## src/rtl/mux_4bits.sv

```systemverilog
// rtl/mux_4bits.sv - 4:1 data mux with one-hot select decode and an enabled output register
// Combinational y/sel_oh ignore clk, rst and en; y_q/chg are the only registered state.
module mux_4bits #(
  parameter int unsigned WIDTH = 4,
  parameter logic [WIDTH-1:0] RST_VAL = '0
) (
  input  logic             clk,
  input  logic             rst,
  input  logic [WIDTH-1:0] a,
  input  logic [WIDTH-1:0] b,
  input  logic [WIDTH-1:0] c,
  input  logic [WIDTH-1:0] d,
  input  logic [1:0]       sel,
  input  logic             en,
  output logic [WIDTH-1:0] y,
  output logic [WIDTH-1:0] y_q,
  output logic [3:0]       sel_oh,
  output logic             chg
);

  // Nested ternaries rather than a case so an X on sel propagates to y instead of being masked.
  always_comb begin
    y      = sel[1] ? (sel[0] ? d : c) : (sel[0] ? b : a);
    sel_oh = 4'b0001 << sel;
  end

  always_ff @(posedge clk or posedge rst) begin
    if (rst) begin
      y_q <= RST_VAL;
      chg <= 1'b0;
    end else begin
      chg <= en && (y != y_q);
      if (en) begin
        y_q <= y;
      end
    end
  end

endmodule

```

## config.mk

```make
export PLATFORM = asap7
export DESIGN_NAME = mux_4bits
export DESIGN_NICKNAME = d
export VERILOG_FILES = /design/src/rtl/mux_4bits.sv
export SDC_FILE = /design/constraint.sdc
export NUM_CORES = 1
export LEC_CHECK = 0
export ABC_AREA = 0
export BUFFER_PORTS_ARGS = -buffer_cell BUFx4_ASAP7_75t_R
export CAP_MARGIN = 10
export CORE_AREA = 2 2 6.1 6.3
export CORNER = WC
export DETAILED_ROUTE_END_ITERATION = 8
export DIE_AREA = 0 0 8.1 8.3
export GPL_ROUTABILITY_DRIVEN = 0
export PLACE_DENSITY = 0.91
export SYNTH_ARGS = -nofsm -noshare
export SYNTH_HDL_FRONTEND = slang
export SYNTH_SLANG_ARGS = --single-unit
export TNS_END_PERCENT = 20
```

## constraint.sdc

```tcl
# times in ps, capacitances in fF
create_clock -name clk -period 570 [get_ports clk]
set_clock_uncertainty 15 [all_clocks]
set_input_delay 114 -clock clk [delete_from_list [all_inputs] [get_ports clk]]
set_output_delay 114 -clock clk [all_outputs]
set_load 2 [all_outputs]
```

==> results of run 1 <==
[area by class of cell]
type / instances / area [um2]
tie cells: 5 / 0.219
inverters: 15 / 0.656
fillers: 91 / 4.64
repair buffers: 33 / 3.37
clock buffers: 4 / 0.292
multi-input cells: 40 / 4.24
well taps: 30 / 0.875
flip-flops and latches: 5 / 1.90
[per-stage QoR]
| stage | instance area (um2) | worst slack (ps) | hold WS, ps | power, mW | instances |
|---|---|---|---|---|---|
| finish | 11.5 | 124 | 72.0 | 0.0334 | 132 |
| floorplan | 7.46 | 201 | 86.5 | 0.0184 | 68 |
| detailed placement | 11.3 | 122 | 106 | 0.0251 | 128 |
| CTS | 11.5 | 122 | 72.3 | 0.0336 | 132 |
| global route | 11.5 | 117 | 70.9 | 0.0346 | 132 |
| global placement | 11.3 | 124 | 104 | 0.0249 | 128 |
[power groups by stage]
stage / logic [mW] / clock network, mW / registers, mW
finish: 0.0160 / 0.00853 / 0.00881
global route: 0.0168 / 0.00890 / 0.00892
CTS: 0.0162 / 0.00857 / 0.00885
detailed placement: 0.0161 / 0 / 0.00896
global placement: 0.0159 / 0 / 0.00891
floorplan: 0.00966 / 0 / 0.00879
[logic make-up after synthesis]
group | Yosys count | share of synthesized area, %
buffers and inverters | 18 | 15.2
XOR/XNOR | 2 | 4.40
AND/OR/NAND/NOR | 22 | 28.0
flip-flops | 5 | 26.0
other | 1 | 0.600
AO/OA/AOI/OAI | 16 | 25.8
[placed cells by master, fill, tap and decap left out]
master	instances
OA31x2	1
DFFASRHQNx1	5
OR3x1	2
NAND2x1	8
NOR2x1	8
BUFx2	4
AO21x1	4
NOR2x2	2
AO22x2	1
OA211x2	8
XNOR2x2	2
TIEHIx1	5
OAI21x1	2
AND2x2	2
BUFx4	33
INVx1	15
[layer usage]
metal | wire length (um) | part of all wire (%) | vias up | global-route usage (%)
M1 | - | - | 271 | -
M2 | 51 | 28 | 281 | 4.36
M3 | 75 | 41 | 46 | 6.22
M4 | 47 | 26 | 9 | 5.16
M5 | 7 | 3.9 | 0 | 1.06
M6 | 0 | 0 | 0 | 0
M7 | 0 | 0 | - | 0
[registers in the layout (all words and copies together), names as in the netlist]
name and cells:
chg 1, y_q 4
[worst paths after layout]
path	from	slack [ps]	endpoint
max reg2reg	y_q[0]	294	chg
min reg2reg	y_q[1]	106	y_q[1]
max	sel[0]	124	y[3]
max in group asynchronous	rst	450	y_q[2]
min	rst	72	y_q[0]
min in group clk	en	105	y_q[1]
==> impl_metrics.json, run 1 <==
{
  "status": "finished, final reports clean",
  "hold_class": "input pin to async pin",
  "worst-path-max-fanout": 20,
  "finalMaxSlewViolations": 0,
  "die_w_um": 8.10,
  "cp_num_cells": 5,
  "cp-start-kind": "input pin",
  "p_seq_share_pct": 26.4,
  "grt_max_degree": 21,
  "ir_drop_uv": 1120,
  "drt-wirelength-per-cell_um": 1.37,
  "worst-endpoint-arrival_ps": 317,
  "fin_util_pct": 71.4,
  "timing_worst_setup_path_type": "input pin to output port",
  "syn_area_um2": 7.29,
  "ys.flop_type": "DFFASRHQNx1",
  "p_switching_mw": 0.0107,
  "drtIter0Drc": 9,
  "synth.most_common_cell": "INVx1",
  "rsz0062_at_grt": "false",
  "cts_root_buffer": "BUFx2",
  "period_needed_ps": 446,
  "fin_crit_sh_pct": 78.3,
  "grt_usage_pct": 3.35,
  "critPathCaptureType": "output port",
  "via_count": 607,
  "grt_pass1_vias": 625,
  "synthCells": 64,
  "cts_hold_buf": 0,
  "dieHeight_um": 8.30,
  "ys_types": 17,
  "power_density_nw_per_um2": 2890,
  "max_slew_margin_pct": 76.1,
  "cts_tree": "built",
  "core_area_um2": 16.2,
  "hold_viol": 0,
  "cts.sinks": 5,
  "clkSlewWorstSetupHoldPaths_ps": 18,
  "fmax_mhz": 2240,
  "slowest_stage": "BUFx4",
  "p_leak_nw": 121,
  "power.clock.fraction_pct": 25.6,
  "rows": 15,
  "tightest_slew_ps": 76.4,
  "grt_first_pass_wirelength_um": 285,
  "ctsResizeCount": 0,
  "routed_wl_um": 181,
  "ys_seq_elements": 5,
  "path_cells": "BUFx4 -> NAND2x1 -> OA211x2 -> NOR2x1 -> BUFx4",
  "synth_top_cell_by_area": "DFFASRHQNx1",
  "dieArea_um2": 67.2,
  "ys_warn_count": 1,
  "synthToLayoutAreaGrowth_pct": 58.4,
  "drive_gt1_share_pct": 52.0,
  "setup_viol": 0,
  "cts_made_buffers": 3,
  "antenna_left": 0,
  "worstPathRequired_ps": 441,
  "slowest_delay_ps": 56,
  "rr_worst_depth": 3,
  "fin_nets": 124,
  "initial_core_util_pct": 45.0,
  "fin_setup_tns_ps": 0,
  "boundaryPins": 34,
  "drc": 0,
  "p_int_mw": 0.0226,
  "maxCapViolCount": 0,
  "grt-ovfl-total": 0,
  "yosys-top-cells-count": "15 x INVx1, 8 x NAND2x1, 8 x NOR2x1, 8 x OA211x2, 5 x DFFASRHQNx1",
  "h-tree-depth": 1,
  "diodes": 0,
  "yosysSeqAreaShare_pct": 26.0,
  "portBuffers": 33,
  "ys_top_cells_by_area": "DFFASRHQNx1 26%, OA211x2 13%, NAND2x1 9.6%",
  "postSynthAreaPerCell_um2": 0.114,
  "viasPerCell": 4.60,
  "path_common_cell": "BUFx4",
  "worst-path-buf-inv": 2,
  "synth_top_area_share_pct": 26.0,
  "dp.final_hpwl_um": 165,
  "insertion_delay_ps": 51,
  "cts_buffer_depth": 2,
  "critPathTopFamily": "buffers and inverters",
  "dr.pass1.iters": 2,
  "comb_power_share_pct": 48.0,
  "postCtsSetupRepairBufs": 0,
  "swShare_pct": 32.0,
  "ys_async_sr_fraction_pct": 100
}
Note: power is estimated with default switching activity, not from simulation.
==> run 2, diff against run 1 <==
--- a/config.mk
+++ b/config.mk
@@ -8,12 +8,12 @@
 export ABC_AREA = 0
 export BUFFER_PORTS_ARGS = -buffer_cell BUFx4_ASAP7_75t_R
 export CAP_MARGIN = 10
-export CORE_AREA = 2 2 6.1 6.3
+export CORE_MARGIN = 2
+export CORE_UTILIZATION = 39
 export CORNER = WC
 export DETAILED_ROUTE_END_ITERATION = 8
-export DIE_AREA = 0 0 8.1 8.3
 export GPL_ROUTABILITY_DRIVEN = 0
-export PLACE_DENSITY = 0.91
+export PLACE_DENSITY = 0.86
 export SYNTH_ARGS = -nofsm -noshare
 export SYNTH_HDL_FRONTEND = slang
 export SYNTH_SLANG_ARGS = --single-unit
==> constraint.sdc (replaced) <==
# times in ps, capacitances in fF
create_clock -name clk -period 397 [get_ports clk]
set_clock_uncertainty 15 [all_clocks]
set_input_delay 79.4 -clock clk [delete_from_list [all_inputs] [get_ports clk]]
set_output_delay 79.4 -clock clk [all_outputs]
set_load 2 [all_outputs]
==> impl_metrics.json, run 2 (synthesis gave the netlist of run 1 again) <==
{
  "antenna_left": 0,
  "rr_worst_depth": 3,
  "cp-startpoint": "sel[0]",
  "drtIter0Drc": 1,
  "cts_made_buffers": 3,
  "viasPerCell": 4.80,
  "final_common_cell": "BUFx4",
  "ctsResizeCount": 0,
  "wl_m4_um": 44,
  "grt-ovfl-total": 0,
  "critPathTopFamily": "buffers and inverters",
  "cts_root_buffer": "BUFx2",
  "ir_drop_uv": 1280,
  "period_needed_ps": 381,
  "fin_nets": 124,
  "cts.sinks": 5,
  "largest_register_ffs": 4,
  "hold_class": "input pin to async pin",
  "insertion_delay_ps": 52,
  "path_common_cell": "BUFx4",
  "fin_setup_tns_ps": 0,
  "worst-path-max-fanout": 20,
  "p_switching_mw": 0.0153,
  "die_w_um": 8.32,
  "routed_wl_um": 176,
  "reg.largest.list": "y_q: 4 flops, chg: 1 flops",
  "via_count": 634,
  "drt-wirelength-per-cell_um": 1.33,
  "dieArea_um2": 69.3,
  "timing_worst_setup_path_type": "input pin to output port",
  "cts_buffer_depth": 2,
  "final_design_area_no_fill_um2": 11.5,
  "status": "finished, final reports clean",
  "critPathCaptureType": "output port",
  "dr.pass1.iters": 3,
  "finalMaxSlewViolations": 0,
  "initial_core_util_pct": 42.2,
  "maxCapViolCount": 0,
  "grt_usage_pct": 3.33,
  "boundaryPins": 34,
  "power.clock.fraction_pct": 26.0,
  "regMostFlops": "y_q",
  "slowest_stage": "BUFx4",
  "cts_hold_buf": 0,
  "max_slew_margin_pct": 75.7,
  "layout_common_cells": "33 x BUFx4, 15 x INVx1, 8 x NAND2x1, 8 x OA211x2, 8 x NOR2x1",
  "setup_viol": 0,
  "grt_max_degree": 21,
  "tightest_slew_ps": 77.9,
  "clkSlewWorstSetupHoldPaths_ps": 18,
  "dp.final_hpwl_um": 165,
  "p_seq_share_pct": 26.4,
  "p_leak_nw": 121,
  "diodes": 0,
  "worst-path-buf-inv": 2,
  "wl_m2_um": 51,
  "path_cells": "BUFx4 -> NAND2x1 -> OA211x2 -> NOR2x1 -> BUFx4",
  "drc": 0,
  "h-tree-depth": 1,
  "portBuffers": 33,
  "comb_power_share_pct": 47.6,
  "fmax_mhz": 2620,
  "slowest_delay_ps": 57,
  "worst-endpoint-arrival_ps": 287,
  "cts_tree": "built",
  "route.m3.wl_um": 66,
  "fillers": 104,
  "hold_viol": 0,
  "p_int_mw": 0.0324,
  "drive_gt1_share_pct": 52.0,
  "worstPathRequired_ps": 303,
  "cp_num_cells": 5,
  "grt_first_pass_wirelength_um": 286,
  "rsz0062_at_grt": "false",
  "fin_crit_sh_pct": 96.0,
  "power_density_nw_per_um2": 4140,
  "core_area_um2": 17.3,
  "synthToLayoutAreaGrowth_pct": 58.4,
  "place_area_um2": 11.3,
  "grt_pass1_vias": 652,
  "postCtsSetupRepairBufs": 0,
  "rr_startpoint": "y_q[3]",
  "cp-start-kind": "input pin",
  "rows": 15,
  "dieHeight_um": 8.32,
  "swShare_pct": 32.0
}
==> run 2: worst reg2reg max path: cells and delay by family, from the launching register on <==
| kind | cells | stage delay, ps |
|---|---|---|
| and+or+nand+nor | 1 | 57 |
| DFF | 1 | 116 |
| AOI/OAI and AO/OA | 2 | 77 |
==> run 2: power groups by stage <==
stage | logic (mW) | registers (mW) | clock network, mW
6_report | 0.0228 | 0.0126 | 0.0124
5_1_grt | 0.0240 | 0.0128 | 0.0131
4_1_cts | 0.0231 | 0.0127 | 0.0126
3_5_place_dp | 0.0231 | 0.0128 | 0
3_3_place_gp | 0.0229 | 0.0128 | 0
2_1_floorplan | 0.0138 | 0.0126 | 0
==> run 2: routing by layer <==
| layer | track usage [%] | vias up | share of wire [%] |
|---|---|---|---|
| M1 | - | 271 | - |
| M4 | 4.74 | 15 | 25 |
| M3 | 5.58 | 41 | 38 |
| M2 | 4.66 | 307 | 29 |
| M5 | 1.88 | 0 | 8.0 |
| M6 | 0 | 0 | 0 |
| M7 | 0 | - | 0 |
==> run 2: cell type report <==
| type | instances | area, um2 | area share, % |
|---|---|---|---|
| timing repair buffer | 33 | 3.37 | 29.2 |
| clock buffer | 4 | 0.292 | 2.53 |
| sequential | 5 | 1.90 | 16.4 |
| multi-input combinational | 40 | 4.24 | 36.7 |
| tie | 5 | 0.219 | 1.89 |
| inverter | 15 | 0.656 | 5.68 |
| tap | 30 | 0.875 | 7.58 |
==> run 2: through the flow <==
step / hold slack (ps) / total power [mW] / util [%] / setup WS (ps) / instances
2_1_floorplan: 51.9 / 0.0265 / - / 74.3 / 68
3_3_place_gp: 93.4 / 0.0357 / 65.1 / 20.9 / 128
3_5_place_dp: 94.2 / 0.0359 / 65.1 / 16.2 / 128
4_1_cts: 36.2 / 0.0484 / 66.8 / 16.2 / 132
5_1_grt: 35.2 / 0.0498 / 66.8 / 7.09 / 132
6_report: 36.2 / 0.0478 / 66.8 / 15.9 / 132
==> run 2: worst paths after layout <==
| path | to | slack (ps) |
|---|---|---|
| setup / recovery | y[0] | 16 |
| hold / removal | y_q[1] | 36 |
| setup reg to reg | chg | 126 |
| hold reg to reg | y_q[2] | 105 |
| max in group asynchronous | y_q[3] | 313 |
| min in group clk | y_q[3] | 69 |
